`src/rtl/alu_issue_ctrl_if.sv`:
```
`default_nettype none
// ============================================================================
// Module  : alu_issue_ctrl_if
// Brief   : Instruction, register-file access and ALU operator bus of the
//           ALU issue/writeback sequencer.
// Revision: 1.0
// ============================================================================
interface alu_issue_ctrl_if #(
    parameter int NUM_BITS = 16,
    parameter int OP_BITS  = 3,
    parameter int REG_ADDR = 3
) ();
    logic                instr_valid;
    logic                instr_ready;
    logic [NUM_BITS-1:0] instr;
    logic                wr_en;
    logic [REG_ADDR-1:0] wr_addr;
    logic [NUM_BITS-1:0] wr_data;
    logic [REG_ADDR-1:0] rd_addr;
    logic [NUM_BITS-1:0] rd_data;
    logic [OP_BITS-1:0]  alu_op;
    logic [NUM_BITS-1:0] alu_a;
    logic [NUM_BITS-1:0] alu_b;
    logic [NUM_BITS-1:0] alu_result;
    logic                done;
    logic                err;
    logic [NUM_BITS-1:0] result;

    // Sequencer side
    modport slave (
        input  instr_valid, instr, wr_en, wr_addr, wr_data, rd_addr, alu_result,
        output instr_ready, rd_data, alu_op, alu_a, alu_b, done, err, result
    );

    // Instruction source / ALU side
    modport master (
        output instr_valid, instr, wr_en, wr_addr, wr_data, rd_addr, alu_result,
        input  instr_ready, rd_data, alu_op, alu_a, alu_b, done, err, result
    );
endinterface
`default_nettype wire

```
`src/rtl/alu_issue_ctrl.sv`:
```
`default_nettype none
// ============================================================================
// Module  : alu_issue_ctrl
// Brief   : 8x16 register file plus IDLE/ISSUE/WB sequencer that issues one
//           instruction to a registered ALU and writes its result back.
// Revision: 1.0
// ============================================================================
module alu_issue_ctrl #(
    parameter int NUM_BITS = 16,
    parameter int OP_BITS  = 3,
    parameter int REG_ADDR = 3
) (
    input  wire logic         clk,
    input  wire logic         rst,
    alu_issue_ctrl_if.slave   bus
);
    localparam int                 c_NUM_REGS = 1 << REG_ADDR;
    localparam logic [OP_BITS-1:0] c_OP_DIV   = OP_BITS'(4);
    localparam logic [OP_BITS-1:0] c_OP_MOD   = OP_BITS'(5);
    localparam logic [OP_BITS-1:0] c_OP_NOP   = {OP_BITS{1'b1}};

    typedef enum logic [1:0] {
        S_IDLE  = 2'd0,
        S_ISSUE = 2'd1,
        S_WB    = 2'd2
    } state_t;

    state_t r_state;
    state_t w_state_nxt;

    logic [NUM_BITS-1:0] r_regs [c_NUM_REGS];
    logic [REG_ADDR-1:0] r_rd;
    logic                r_div0;
    logic [OP_BITS-1:0]  r_alu_op;
    logic [NUM_BITS-1:0] r_alu_a;
    logic [NUM_BITS-1:0] r_alu_b;
    logic                r_done;
    logic                r_err;
    logic [NUM_BITS-1:0] r_result;

    logic [OP_BITS-1:0]  w_opcode;
    logic [REG_ADDR-1:0] w_rd;
    logic [REG_ADDR-1:0] w_rs1;
    logic [REG_ADDR-1:0] w_rs2;
    logic                w_instr_ready;
    logic                w_accept;
    logic                w_div0;
    logic                w_unused_instr;

    assign w_opcode       = bus.instr[15:13];
    assign w_rd           = bus.instr[12:10];
    assign w_rs1          = bus.instr[9:7];
    assign w_rs2          = bus.instr[6:4];
    assign w_unused_instr = ^bus.instr[3:0];

    // External writes win over acceptance; nothing is accepted while in reset.
    assign w_instr_ready = rst && (r_state == S_IDLE) && !bus.wr_en;
    assign w_accept      = bus.instr_valid && w_instr_ready;
    assign w_div0        = ((w_opcode == c_OP_DIV) || (w_opcode == c_OP_MOD)) &&
                           (r_regs[w_rs2] == '0);

    always_ff @(posedge clk or negedge rst) begin
        if (!rst) begin
            r_state <= S_IDLE;
        end else begin
            r_state <= w_state_nxt;
        end
    end

    always_comb begin
        w_state_nxt = r_state;
        case (r_state)
            S_IDLE:  if (w_accept) w_state_nxt = S_ISSUE;
            S_ISSUE: w_state_nxt = S_WB;
            S_WB:    w_state_nxt = S_IDLE;
            default: w_state_nxt = S_IDLE;
        endcase
    end

    always_ff @(posedge clk or negedge rst) begin
        if (!rst) begin
            for (int i = 0; i < c_NUM_REGS; i++) begin
                r_regs[i] <= '0;
            end
            r_rd     <= '0;
            r_div0   <= 1'b0;
            r_alu_op <= c_OP_NOP;
            r_alu_a  <= '0;
            r_alu_b  <= '0;
            r_done   <= 1'b0;
            r_err    <= 1'b0;
            r_result <= '0;
        end else begin
            r_done <= 1'b0;
            r_err  <= 1'b0;
            case (r_state)
                S_IDLE: begin
                    if (bus.wr_en) begin
                        r_regs[bus.wr_addr] <= bus.wr_data;
                    end else if (w_accept) begin
                        r_rd     <= w_rd;
                        r_div0   <= w_div0;
                        // A zero divisor is never shown to the ALU.
                        r_alu_op <= w_div0 ? c_OP_NOP : w_opcode;
                        r_alu_a  <= r_regs[w_rs1];
                        r_alu_b  <= r_regs[w_rs2];
                    end
                end
                S_ISSUE: begin
                    r_alu_op <= c_OP_NOP;
                    r_alu_a  <= '0;
                    r_alu_b  <= '0;
                end
                S_WB: begin
                    r_done <= 1'b1;
                    if (r_div0) begin
                        r_err    <= 1'b1;
                        r_result <= '0;
                    end else begin
                        r_regs[r_rd] <= bus.alu_result;
                        r_result     <= bus.alu_result;
                    end
                end
                default: ;
            endcase
        end
    end

    assign bus.instr_ready = w_instr_ready;
    assign bus.rd_data     = r_regs[bus.rd_addr];
    assign bus.alu_op      = r_alu_op;
    assign bus.alu_a       = r_alu_a;
    assign bus.alu_b       = r_alu_b;
    assign bus.done        = r_done;
    assign bus.err         = r_err;
    assign bus.result      = r_result;
endmodule
`default_nettype wire

```
`src/flat_wrapper.sv`:
```
// flat-port wrapper written by rule: the top's interface ports become plain ports
module alu_issue_ctrl_flat 
#(
    parameter int NUM_BITS = 16,
    parameter int OP_BITS  = 3,
    parameter int REG_ADDR = 3
)
  (clk, rst, bus_instr_valid, bus_instr, bus_wr_en, bus_wr_addr, bus_wr_data, bus_rd_addr, bus_alu_result, bus_instr_ready, bus_rd_data, bus_alu_op, bus_alu_a, bus_alu_b, bus_done, bus_err, bus_result);
  alu_issue_ctrl_if #(.NUM_BITS(NUM_BITS), .OP_BITS(OP_BITS), .REG_ADDR(REG_ADDR)) bus_i ();
  input  wire logic clk;
  input  wire logic rst;
  input wire logic [$bits(bus_i.instr_valid)-1:0] bus_instr_valid;
  input wire logic [$bits(bus_i.instr)-1:0] bus_instr;
  input wire logic [$bits(bus_i.wr_en)-1:0] bus_wr_en;
  input wire logic [$bits(bus_i.wr_addr)-1:0] bus_wr_addr;
  input wire logic [$bits(bus_i.wr_data)-1:0] bus_wr_data;
  input wire logic [$bits(bus_i.rd_addr)-1:0] bus_rd_addr;
  input wire logic [$bits(bus_i.alu_result)-1:0] bus_alu_result;
  output wire logic [$bits(bus_i.instr_ready)-1:0] bus_instr_ready;
  output wire logic [$bits(bus_i.rd_data)-1:0] bus_rd_data;
  output wire logic [$bits(bus_i.alu_op)-1:0] bus_alu_op;
  output wire logic [$bits(bus_i.alu_a)-1:0] bus_alu_a;
  output wire logic [$bits(bus_i.alu_b)-1:0] bus_alu_b;
  output wire logic [$bits(bus_i.done)-1:0] bus_done;
  output wire logic [$bits(bus_i.err)-1:0] bus_err;
  output wire logic [$bits(bus_i.result)-1:0] bus_result;
  assign bus_i.instr_valid = bus_instr_valid;
  assign bus_i.instr = bus_instr;
  assign bus_i.wr_en = bus_wr_en;
  assign bus_i.wr_addr = bus_wr_addr;
  assign bus_i.wr_data = bus_wr_data;
  assign bus_i.rd_addr = bus_rd_addr;
  assign bus_i.alu_result = bus_alu_result;
  assign bus_instr_ready = bus_i.instr_ready;
  assign bus_rd_data = bus_i.rd_data;
  assign bus_alu_op = bus_i.alu_op;
  assign bus_alu_a = bus_i.alu_a;
  assign bus_alu_b = bus_i.alu_b;
  assign bus_done = bus_i.done;
  assign bus_err = bus_i.err;
  assign bus_result = bus_i.result;
  alu_issue_ctrl #(.NUM_BITS(NUM_BITS), .OP_BITS(OP_BITS), .REG_ADDR(REG_ADDR)) u_core (.clk(clk), .rst(rst), .bus(bus_i));
endmodule
```
`config.mk`:
```
export PLATFORM = asap7
export DESIGN_NAME = alu_issue_ctrl_flat
export DESIGN_NICKNAME = d
export VERILOG_FILES = /design/src/rtl/alu_issue_ctrl_if.sv /design/src/rtl/alu_issue_ctrl.sv /design/src/flat_wrapper.sv
export SDC_FILE = /design/constraint.sdc
export NUM_CORES = 1
export LEC_CHECK = 0
export BUFFER_PORTS_ARGS = -buffer_cell BUFx2_ASAP7_75t_R
export CORE_ASPECT_RATIO = 0.9
export CORE_MARGIN = 1.5
export CORE_UTILIZATION = 65
export CORNER = BC
export DETAILED_ROUTE_END_ITERATION = 7
export PLACE_DENSITY = 0.88
export SLEW_MARGIN = 15
export SYNTH_ARGS = -nofsm -noshare
export SYNTH_HDL_FRONTEND = slang
export SYNTH_SLANG_ARGS = --single-unit
export TNS_END_PERCENT = 30
```
`constraint.sdc`:
```
# times in ps, capacitances in fF
create_clock -name clk -period 680 [get_ports clk]
set_input_delay 34 -clock clk [delete_from_list [all_inputs] [get_ports clk]]
set_output_delay 34 -clock clk [all_outputs]
set_load 2 [all_outputs]
```
`asap7_excerpts/config.mk`:
```
# Excerpt of asap7/config.mk
# The design's config.mk overrides what is set with ?=.
export DONT_USE_CELLS          = *x1p*_ASAP7* *xp*_ASAP7*
export DONT_USE_CELLS          += SDF* ICG*
export IO_PLACER_H             ?= M4
export IO_PLACER_V             ?= M5
export PLACE_DENSITY ?= 0.60
export MIN_ROUTING_LAYER       ?= M2
export MIN_CLK_ROUTING_LAYER   ?= M4
export MAX_ROUTING_LAYER       ?= M7
```
`asap7_excerpts/tech.lef`:
```
# Excerpt of asap7/lef/asap7_tech_1x_201209.lef
LAYER M2
  TYPE ROUTING ;
  DIRECTION HORIZONTAL ;
  WIDTH 0.018 ;
  PITCH 0.045 0.036 ;
END M2
LAYER M3
  TYPE ROUTING ;
  DIRECTION VERTICAL ;
  PITCH 0.036 ;
  WIDTH 0.018 ;
END M3
LAYER M4
  TYPE ROUTING ;
  DIRECTION HORIZONTAL ;
  PITCH 0.048 ;
  WIDTH 0.024 ;
END M4
LAYER M5
  TYPE ROUTING ;
  DIRECTION VERTICAL ;
  PITCH 0.048 ;
  WIDTH 0.024 ;
END M5
LAYER M6
  TYPE ROUTING ;
  DIRECTION HORIZONTAL ;
  PITCH 0.064 ;
  WIDTH 0.032 ;
END M6
LAYER M7
  TYPE ROUTING ;
  DIRECTION VERTICAL ;
  PITCH 0.064 ;
  WIDTH 0.032 ;
  TYPE ROUTING ;
  DIRECTION VERTICAL ;
END M7
# Excerpt of asap7/lef/asap7sc7p5t_28_R_1x_220121a.lef
SITE asap7sc7p5t
  CLASS CORE ;
  SIZE 0.054 BY 0.270 ;
END asap7sc7p5t
```
`asap7_excerpts/setRC.tcl`:
```
# Excerpt of asap7/setRC.tcl
# Resistance in kohm and capacitance in fF, per um of wire. Final timing uses extracted values instead.
set_layer_rc -layer M2 -resistance 4.62311E-02 -capacitance 1.84542E-01
set_layer_rc -layer M3 -resistance 3.63251E-02 -capacitance 1.53955E-01
set_layer_rc -layer M4 -resistance 2.03083E-02 -capacitance 1.89434E-01
set_layer_rc -layer M5 -resistance 1.93005E-02 -capacitance 1.71593E-01
set_layer_rc -layer M6 -resistance 1.18619E-02 -capacitance 1.76146E-01
set_layer_rc -layer M7 -resistance 1.25311E-02 -capacitance 1.47030E-01
set_wire_rc -signal -resistance 3.23151E-02 -capacitance 1.73323E-01
set_wire_rc -clock -resistance 5.13971E-02 -capacitance 1.44549E-01
```
`asap7_excerpts/cells.lib`:
```
/* Excerpt of the cell library that the flow read, with its values unchanged. Cells: for some kinds
   of gate, the type with the most total area after synthesis. It also covers part of the worst
   setup path after synthesis. Some of that path's arcs have their delay table, with only the index
   points near the path's slews and loads. Of an arc's conditions, only those that set its delay on
   the path are kept. All files have the units and conditions of the first. Other cells, attributes
   and tables are omitted. */
/* asap7/lib/NLDM/asap7sc7p5t_AO_RVT_FF_nldm_211120.lib.gz */
library (asap7sc7p5t_AO_RVT_FF_nldm_211120) {
  delay_model : table_lookup;
  capacitive_load_unit (1,ff);
  leakage_power_unit : "1pW";
  time_unit : "1ps";
  voltage_unit : "1V";
  nom_temperature : 0;
  nom_voltage : 0.77;
  operating_conditions (PVT_0P77V_0C) {
    process : 1;
    temperature : 0;
    voltage : 0.77;
  }
  lu_table_template (delay_template_7x7_x1) {
    variable_1 : input_net_transition;
    variable_2 : total_output_net_capacitance;
  }
  cell (AO32x1_ASAP7_75t_R) {
    area : 0.11664;
    leakage_power () {
      value : 81.0493;
    }
    pin (Y) {
      direction : output;
      function : "(A1 * A2 * A3) + (B1 * B2)";
      timing () {
        related_pin : "A3";
        timing_sense : positive_unate;
        timing_type : combinational;
        when : "(A1 * A2 * !B1 * !B2)";
        cell_rise (delay_template_7x7_x1) {
          index_1 ("5, 10");
          index_2 ("0.72, 1.44");
          values ( \
            "17.1115, 19.6371", \
            "17.8374, 20.3667" \
          );
        }
      }
    }
    pin (A1) {
      direction : input;
      capacitance : 0.555933;
      rise_capacitance : 0.551033;
      fall_capacitance : 0.555933;
    }
    pin (A2) {
      direction : input;
      capacitance : 0.469737;
      rise_capacitance : 0.469737;
      fall_capacitance : 0.466388;
    }
    pin (A3) {
      direction : input;
      capacitance : 0.517448;
      rise_capacitance : 0.517448;
      fall_capacitance : 0.513832;
    }
    pin (B1) {
      direction : input;
      capacitance : 0.485909;
      rise_capacitance : 0.485159;
      fall_capacitance : 0.485909;
    }
    pin (B2) {
      direction : input;
      capacitance : 0.443089;
      rise_capacitance : 0.443089;
      fall_capacitance : 0.437955;
    }
  }
}
/* asap7/lib/NLDM/asap7sc7p5t_INVBUF_RVT_FF_nldm_220122.lib.gz */
library (asap7sc7p5t_INVBUF_RVT_FF_nldm_211120) {
  lu_table_template (delay_template_7x7_x1) {
    variable_1 : input_net_transition;
    variable_2 : total_output_net_capacitance;
  }
  cell (BUFx2_ASAP7_75t_R) {
    area : 0.0729;
    pin (Y) {
      direction : output;
      function : "A";
      timing () {
        related_pin : "A";
        timing_sense : positive_unate;
        timing_type : combinational;
        cell_rise (delay_template_7x7_x1) {
          index_1 ("10, 20, 40");
          index_2 ("2.88, 5.76, 11.52");
          values ( \
            "16.6819, 20.7855, 28.5441", \
            "19.4002, 23.4934, 31.2509", \
            "23.184, 27.2907, 35.1222" \
          );
        }
      }
    }
    pin (A) {
      direction : input;
      capacitance : 0.577042;
      rise_capacitance : 0.577042;
      fall_capacitance : 0.576706;
    }
  }
  cell (INVx1_ASAP7_75t_R) {
    area : 0.04374;
    pin (Y) {
      direction : output;
      function : "!A";
      timing () {
        related_pin : "A";
        timing_sense : negative_unate;
        timing_type : combinational;
        cell_fall (delay_template_7x7_x1) {
          index_1 ("10, 20, 40");
          index_2 ("2.88, 5.76, 11.52");
          values ( \
            "11.3697, 17.9746, 31.2557", \
            "14.3589, 21.2492, 34.4354", \
            "18.6943, 27.2499, 40.9069" \
          );
        }
      }
    }
    pin (A) {
      direction : input;
      capacitance : 0.683716;
      rise_capacitance : 0.683678;
      fall_capacitance : 0.683716;
    }
  }
}
/* asap7/lib/NLDM/asap7sc7p5t_OA_RVT_FF_nldm_211120.lib.gz */
library (asap7sc7p5t_OA_RVT_FF_nldm_211120) {
  cell (OA211x2_ASAP7_75t_R) {
    area : 0.11664;
    leakage_power () {
      value : 109.87;
    }
    pin (Y) {
      direction : output;
      function : "(A1 * B * C) + (A2 * B * C)";
    }
    pin (A1) {
      direction : input;
      capacitance : 0.541166;
      rise_capacitance : 0.536639;
      fall_capacitance : 0.541166;
    }
    pin (A2) {
      direction : input;
      capacitance : 0.570419;
      rise_capacitance : 0.570067;
      fall_capacitance : 0.570419;
    }
    pin (B) {
      direction : input;
      capacitance : 0.437017;
      rise_capacitance : 0.437017;
      fall_capacitance : 0.430291;
    }
    pin (C) {
      direction : input;
      capacitance : 0.447261;
      rise_capacitance : 0.447261;
      fall_capacitance : 0.439142;
    }
  }
}
/* asap7/lib/NLDM/asap7sc7p5t_SIMPLE_RVT_FF_nldm_211120.lib.gz */
library (asap7sc7p5t_SIMPLE_RVT_FF_nldm_250407) {
  lu_table_template (delay_template_7x7) {
    variable_1 : input_net_transition;
    variable_2 : total_output_net_capacitance;
  }
  cell (AND3x1_ASAP7_75t_R) {
    area : 0.08748;
    pin (Y) {
      direction : output;
      function : "(A * B * C)";
      timing () {
        related_pin : "C";
        timing_sense : positive_unate;
        timing_type : combinational;
        cell_rise (delay_template_7x7) {
          index_1 ("10, 20, 40");
          index_2 ("1.44, 2.88, 5.76, 11.52");
          values ( \
            "20.4043, 24.8589, 32.8505, 48.1122", \
            "21.6116, 26.0782, 34.0846, 49.3432", \
            "23.4116, 27.9541, 36.0842, 51.4143" \
          );
        }
      }
    }
    pin (A) {
      direction : input;
      capacitance : 0.653322;
      rise_capacitance : 0.652422;
      fall_capacitance : 0.653322;
    }
    pin (B) {
      direction : input;
      capacitance : 0.612447;
      rise_capacitance : 0.612447;
      fall_capacitance : 0.601276;
    }
    pin (C) {
      direction : input;
      capacitance : 0.645417;
      rise_capacitance : 0.645417;
      fall_capacitance : 0.633478;
    }
  }
  cell (NAND2x1_ASAP7_75t_R) {
    area : 0.08748;
    cell_leakage_power : 73.0228;
    leakage_power () {
      value : 73.0228;
    }
    pin (Y) {
      direction : output;
      function : "(!A) + (!B)";
    }
    pin (A) {
      direction : input;
      capacitance : 1.07898;
      rise_capacitance : 1.07898;
      fall_capacitance : 1.04531;
    }
    pin (B) {
      direction : input;
      capacitance : 1.08055;
      rise_capacitance : 1.07894;
      fall_capacitance : 1.08055;
    }
  }
  cell (NOR2x1_ASAP7_75t_R) {
    area : 0.08748;
    pin (Y) {
      direction : output;
      function : "(!A * !B)";
      timing () {
        related_pin : "B";
        timing_sense : negative_unate;
        timing_type : combinational;
        cell_rise (delay_template_7x7) {
          index_1 ("20, 40, 80");
          index_2 ("0.72, 1.44");
          values ( \
            "9.11875, 11.9025", \
            "11.4874, 15.1058", \
            "14.5919, 19.3293" \
          );
        }
      }
    }
    pin (A) {
      direction : input;
      capacitance : 1.08944;
      rise_capacitance : 1.05275;
      fall_capacitance : 1.08944;
    }
    pin (B) {
      direction : input;
      capacitance : 1.10419;
      rise_capacitance : 1.10419;
      fall_capacitance : 1.10223;
    }
  }
}
/* asap7/lib/NLDM/asap7sc7p5t_SEQ_RVT_FF_nldm_220123.lib */
library (asap7sc7p5t_SEQ_RVT_FF_nldm_220123) {
  cell (DFFASRHQNx1_ASAP7_75t_R) {
    area : 0.37908;
    leakage_power () {
      value : 190.671;
    }
    pin (QN) {
      direction : output;
      function : "IQN";
    }
    pin (CLK) {
      direction : input;
      capacitance : 0.503152;
      rise_capacitance : 0.503152;
      fall_capacitance : 0.502958;
    }
    pin (D) {
      direction : input;
      capacitance : 0.623429;
      rise_capacitance : 0.623429;
      fall_capacitance : 0.620511;
    }
    pin (RESETN) {
      direction : input;
      capacitance : 0.802909;
      rise_capacitance : 0.802909;
      fall_capacitance : 0.800303;
    }
    pin (SETN) {
      direction : input;
      capacitance : 1.16446;
      rise_capacitance : 1.16211;
      fall_capacitance : 1.16446;
    }
    ff (IQN,IQNN) {
      clear : "!SETN";
      clocked_on : "CLK";
      next_state : "!D";
      preset : "!RESETN";
    }
  }
}
```
== Word-level counts from Yosys, hierarchy flattened ==
Cells that the tools add are included.

* Bitwise gates (word level): 6
* Order comparisons: 7
* Mux-type cells: 34
* Reductions and logical operators: 15
* Eq/ne operators: 8

{| class="wikitable"
|+ Operators by type and width
! cell !! count
|-
| $bwmux W128 || 2
|-
| $mux W128 || 2
|-
| $pmux W128 S2 || 1
|-
| $mux W16 || 13
|-
| $bmux W16 S3 || 3
|-
| $demux W16 S3 || 2
|-
| $pmux W16 S2 || 2
|-
| $ge A4 B4 Y1 const B || 5
|-
| $not A3 Y4 || 5
|-
| $logic_not A16 Y1 || 1
|-
| $mux W3 || 3
|-
| $reduce_and A3 Y1 || 3
|-
| $lt A4 B1 Y1 const B || 2
|-
| $eq A3 B3 Y1 const B || 2
|-
| $logic_and A1 B1 Y1 || 6
|-
| $ne A2 B2 Y1 const B || 3
|-
| $pmux W3 S2 || 1
|-
| $pmux W2 S2 || 1
|-
| $reduce_bool A2 Y1 || 2
|-
| $mux W1 || 3
|-
| $eq A2 B1 Y1 const B || 1
|-
| $eq A2 B2 Y1 const B || 1
|-
| $logic_not A2 Y1 || 1
|-
| $mux W2 || 1
|-
| other kinds (4) || 4
|}

* Bits of input ports: 58
* Logic and storage cells: 87
* Register bits after elaboration: 187

== Logic depth before layout (Yosys ltp) ==
* Depth in word-level cells: 10
* Depth in mapped cells: 9

== Least setup slack after synthesis ==
OpenSTA, ideal clock, no wires.

* Kind: register to register
* From: register u_core.r_state[1]
* To: register u_core.r_regs[69] in the netlist's numbering
* Path buffers: 2
* Arrival time: 214.9 ps
* Cell stages (with the launch flop): 10
* Required time: 665.1 ps
* Clock period less this slack: 229.8 ps
* Slack: 450.2 ps
* Cell sequence: DFFASRHQNx1 -> INVx1 -> NAND2x1 -> INVx1 -> NOR2x1 -> BUFx2 -> AND3x1 -> BUFx2 -> AO22x1 -> AO32x1

* Longest elaborated chain between the ends: 3
* Elaborated cells on any way between the ends: 7
* Classes of those cells: 3 x eq/ne; 1 x mux; 3 x reduce/logical

{| class="wikitable"
|+ RTL lines
! element !! RTL line !! text
|-
| from (decl) || alu_issue_ctrl.sv:28 || <nowiki>state_t r_state;</nowiki>
|-
| from (signal assigned) || alu_issue_ctrl.sv:66 || <nowiki>r_state <= w_state_nxt;</nowiki>
|-
| $eq A2 B2 Y1 or $logic_not A2 Y1 (tied branches) || alu_issue_ctrl.sv:96 || <nowiki>case (r_state)</nowiki>
|-
| $ne A2 B2 Y1 (no line) or $reduce_bool A2 Y1 (tied branches) || - ||
|-
| $reduce_and A3 Y1 (no line) || - ||
|-
| to (signal, indexed assignment) || alu_issue_ctrl.sv:99 || <nowiki>r_regs[bus.wr_addr] <= bus.wr_data;</nowiki>
|-
| to (signal, indexed assignment) || alu_issue_ctrl.sv:120 || <nowiki>r_regs[r_rd] <= bus.alu_result;</nowiki>
|-
| to (decl) || alu_issue_ctrl.sv:31 || <nowiki>logic [NUM_BITS-1:0] r_regs [c_NUM_REGS];</nowiki>
|}

Parallel ways exist; a longest one is shown, timed or not.
A chain may end at the register's enable or synchronous reset.

== Worst setup path after layout ==
* From: register u_core.r_state[0]
* To: register u_core.r_alu_b[9], in the netlist u_core.bus.alu_b[9]

* Longest elaborated chain between the ends: 6
* Elaborated cells on any way between the ends: 10
* Classes of those cells: 3 x eq/ne; 1 x mux; 6 x reduce/logical

{| class="wikitable"
|+ RTL lines
! element !! RTL line !! text
|-
| $logic_not A2 Y1 || alu_issue_ctrl.sv:57, alu_issue_ctrl.sv:96 ||
|-
| $logic_and A1 B1 Y1 (2 in a row) || alu_issue_ctrl.sv:57 || <nowiki>assign w_instr_ready = rst && (r_state == S_IDLE) && !bus.wr_en;</nowiki>
|-
| $logic_and A1 B1 Y1 || alu_issue_ctrl.sv:58 || <nowiki>assign w_accept = bus.instr_valid && w_instr_ready;</nowiki>
|-
| $ne A2 B1 Y1 (no line) || - ||
|-
| $reduce_and A3 Y1 (no line) || - ||
|-
| to (signal assigned) || alu_issue_ctrl.sv:106 || <nowiki>r_alu_b <= r_regs[w_rs2];</nowiki>
|-
| to (decl) || alu_issue_ctrl.sv:36 || <nowiki>logic [NUM_BITS-1:0] r_alu_b;</nowiki>
|}

Parallel ways exist; a longest one is shown, timed or not.

== The excerpt's cells in the synthesized netlist ==
{| class="wikitable"
|+ Instances and area
! library cell !! count !! area of all instances (sq um)
|-
| DFFASRHQNx1 || 187 || 70.888
|-
| AO32x1 || 186 || 21.695
|-
| OA211x2 || 164 || 19.129
|-
| NAND2x1 || 178 || 15.571
|-
| BUFx2 || 121 || 8.821
|-
| INVx1 || 196 || 8.573
|-
| AND3x1 || 26 || 2.274
|-
| NOR2x1 || 25 || 2.187
|-
| other types (20) || 318 || 33.738
|-
| total || 1,401 || 182.877
|}

== Slew, load and delay along the worst setup path after synthesis ==
OpenSTA, ideal clock, no wires.

* Kind: register to register
* Clock arrival at the launching flip-flop: 0.0 ps

{| class="wikitable"
|+ Arcs
! library cell !! timing arc !! edge in and out !! slew at the input (ps) !! load capacitance (fF) !! cell delay (ps)
|-
| DFFASRHQNx1 || CLK -> QN || rise -> rise || 0.0 || 1.86 || 40.7
|-
| INVx1 || A -> Y || rise -> fall || 21.1 || 3.45 || 16.0
|-
| NAND2x1 || B -> Y || fall -> rise || 21.0 || 3.63 || 19.6
|-
| INVx1 || A -> Y || rise -> fall || 27.0 || 2.91 || 16.0
|-
| NOR2x1 || B -> Y || fall -> rise || 20.0 || 1.22 || 11.1
|-
| BUFx2 || A -> Y || rise -> rise || 14.2 || 5.55 || 21.6
|-
| AND3x1 || C -> Y || rise -> rise || 19.4 || 4.49 || 30.5
|-
| BUFx2 || A -> Y || rise -> rise || 30.6 || 4.46 || 23.6
|-
| AO22x1 || A2 -> Y || rise -> rise || 16.8 || 0.52 || 18.7
|-
| AO32x1 || A3 -> Y || rise -> rise || 8.0 || 0.62 || 17.2
|}

* Arrival time: 214.9 ps
* Required time: 665.1 ps
* Slack: 450.2 ps

==> flow_summary.json <==
{
  "ys_types": 28,
  "grt_pass1_vias": 14000,
  "cts.path.max_buffers": 2,
  "worstSetupPathType": "reg2reg",
  "status": "complete, no violations",
  "rsz0062_at_grt": "false",
  "drtPass1Iterations": 4,
  "setup_violations": 0,
  "numCtsBuffers": 17,
  "relSlewSlack_pct": 21.4,
  "grt_first_pass_wirelength_um": 7970,
  "hold_class": "in2reg",
  "cp_max_fo": 132,
  "hold_viol_final": 0,
  "grt.total_usage_pct": 16.1,
  "pwr_density_cell_nw_per_um2": 7190,
  "cts_max_level": 4,
  "ys_seq_area_share_pct": 38.8,
  "multi_input_area_um2": 92.8,
  "gp_congestion": 0.632,
  "register_area_um2": 70.9,
  "final_cell_mix": "INVx1 (196), DFFASRHQNx1 (187), TIEHIx1 (187)",
  "vias_per_cell": 9.16,
  "ant_nets": 0,
  "cp.arrival_ps": 466,
  "synthCells": 1401,
  "vias": 16200,
  "fin_skew_ps": 14.2,
  "start_util_pct": 66.1,
  "cp-end-kind": "flip-flop",
  "ys_warn_count": 1,
  "die-area_um2": 391,
  "cp.required_ps": 729,
  "tightest_slew_ps": 252,
  "fmax_ghz": 2.39,
  "cap_violations": 0,
  "num_io_pins": 128,
  "totalPowerFinal_mw": 1.46,
  "cts.sinks": 187,
  "floorplan.die.height_um": 18.9,
  "startpoint_type": "flip-flop",
  "grt_max_degree": 133,
  "drc": 0,
  "antenna_cells": 0,
  "first_iter_violations": 857,
  "finalWirelength_um": 5460,
  "clk_pin_slew_ps": 18,
  "cts_tree": "built",
  "period_share_pct": 61.4,
  "fillers": 1393,
  "leakage_nw": 96.8,
  "dp_hpwl_um": 3560,
  "die_w_um": 20.7,
  "wl_per_cell_um": 3.09,
  "area_delta_synth_final_pct": 11.0,
  "slew_violations": 0,
  "yosys_register_bits": 187,
  "io_buffer_count": 123,
  "row_count": 58,
  "finalCriticalPeriod_ps": 418,
  "final_common_cell": "INVx1",
  "nets": 1697,
  "root_buffer": "BUFx4",
  "gr-total-overflow": 0,
  "core_area_um2": 277,
  "syn_area_um2": 183,
  "peakVddDrop_mv": 2.64,
  "fin_setup_tns_ps": 0,
  "drive_above_1_share_pct": 25.1,
  "syn_area_per_cell_um2": 0.131,
  "clk_latency_ps": 72
}
==> cell usage after synthesis <==
cell type	number	area [µm²]
OR3x1	56	4.90
AND4x1	7	0.714
OR3x2	1	0.102
NAND2x1	178	15.6
AO222x2	1	0.175
BUFx3	10	0.875
AOI22x1	3	0.437
AOI21x1	1	0.117
AO32x1	186	21.7
NOR2x2	1	0.146
DFFASRHQNx1	187	70.9
AO22x1	96	12.6
AND2x2	7	0.612
OR2x2	1	0.0875
BUFx2	121	8.82
NOR2x1	25	2.19
INVx2	1	0.0583
TIEHIx1	1	0.0437
BUFx6f	6	0.875
OA21x2	34	3.47
INVx1	196	8.57
AND2x4	1	0.146
AND3x1	26	2.27
OR5x1	2	0.233
OA211x2	164	19.1
OAI21x1	8	0.933
OR4x1	9	0.919
AO21x1	72	6.30
==> report_power, final <==
part / switching [mW] / total [mW] / internal (mW)
logic: 0.274 / 0.526 / 0.252
registers: 0.0954 / 0.585 / 0.490
clock network: 0.185 / 0.349 / 0.164
total: 0.554 / 1.46 / 0.906
==> through the flow <==
| stage | setup WS [ps] | util (%) | cell area [µm²] | hold slack [ps] | std cells |
|---|---|---|---|---|---|
| 2_1_floorplan | 450 | - | 191 | 8.21 | 1587 |
| 3_3_place_gp | 318 | 70.1 | 194 | 38.4 | 1700 |
| 3_5_place_dp | 316 | 70.1 | 194 | 39.3 | 1700 |
| 4_1_cts | 310 | 73.0 | 202 | 0.131 | 1754 |
| 5_1_grt | 269 | 73.4 | 203 | 0.191 | 1768 |
| 6_report | 262 | 73.4 | 203 | 0.141 | 1768 |
==> timing repair <==
item / in CTS / in global routing
endpoints found under the hold margin: 24 / 15
setup buffers: 0 / 0
gates resized for setup: 0 / 0
hold buffers: 22 / 14
==> area by class of cell <==
| type | instances | area share, % |
|---|---|---|
| clock buffers | 18 | 1.75 |
| well taps | 116 | 1.67 |
| tie cells | 187 | 4.03 |
| flip-flops and latches | 187 | 34.9 |
| inverters | 197 | 4.25 |
| multi-input cells | 879 | 45.7 |
| clock inverters | 14 | 1.44 |
| repair buffers | 170 | 6.24 |
==> state kept, by name, summed over array words and instances (netlist names) <==
register / cells
u_core.r_rd: 3
u_core.bus.alu_op: 3
u_core.bus.alu_b: 16
u_core.r_div0: 1
u_core.r_regs: 128
u_core.bus.done: 1
u_core.bus.err: 1
u_core.r_state: 2
u_core.bus.result: 16
u_core.bus.alu_a: 16
==> final timing paths <==
check / start / to / slack, ps / cells past startpoint
max: u_core.r_state[0] / u_core.bus.alu_b[9] / 262 / 6
min: bus_wr_data[9] / u_core.r_regs[9] / 0.1 / 3
max reg2reg: u_core.r_state[0] / u_core.bus.alu_b[9] / 262 / 6
min reg2reg: u_core.bus.alu_op[1] / u_core.bus.alu_op[1] / 39 / 1
max in group asynchronous: rst / u_core.bus.alu_op[2] / 590 / 4
min in group asynchronous: rst / u_core.bus.alu_a[12] / 10 / 4
==> cells by family (layout without fill, tap and decap cells) <==
group | after synthesis | in the layout | synth area share [%]
DFF | 187 | 187 | 38.8
AOI/OAI and AO/OA | 565 | 565 | 35.5
other | 1 | 187 | 0.0239
buffers and inverters | 334 | 399 | 10.5
and+or+nand+nor | 314 | 314 | 15.3
==> per-layer routing <==
layer  routed length, µm  global-route usage (%)
M7                     0                       0
M6                    17                       0
M5                   160                    3.19
M4                  1280                    8.39
M3                  2580                    31.9
M2                  1430                    36.0
==> critical path, stage by stage (launching register included) <==
cell         delay (ps)
DFFASRHQNx1          48
BUFx6f               30
AND4x1               70
NAND2x1              38
INVx1                98
OA21x2               34
AO21x1               13
Note: power is estimated with default switching activity, not from simulation.
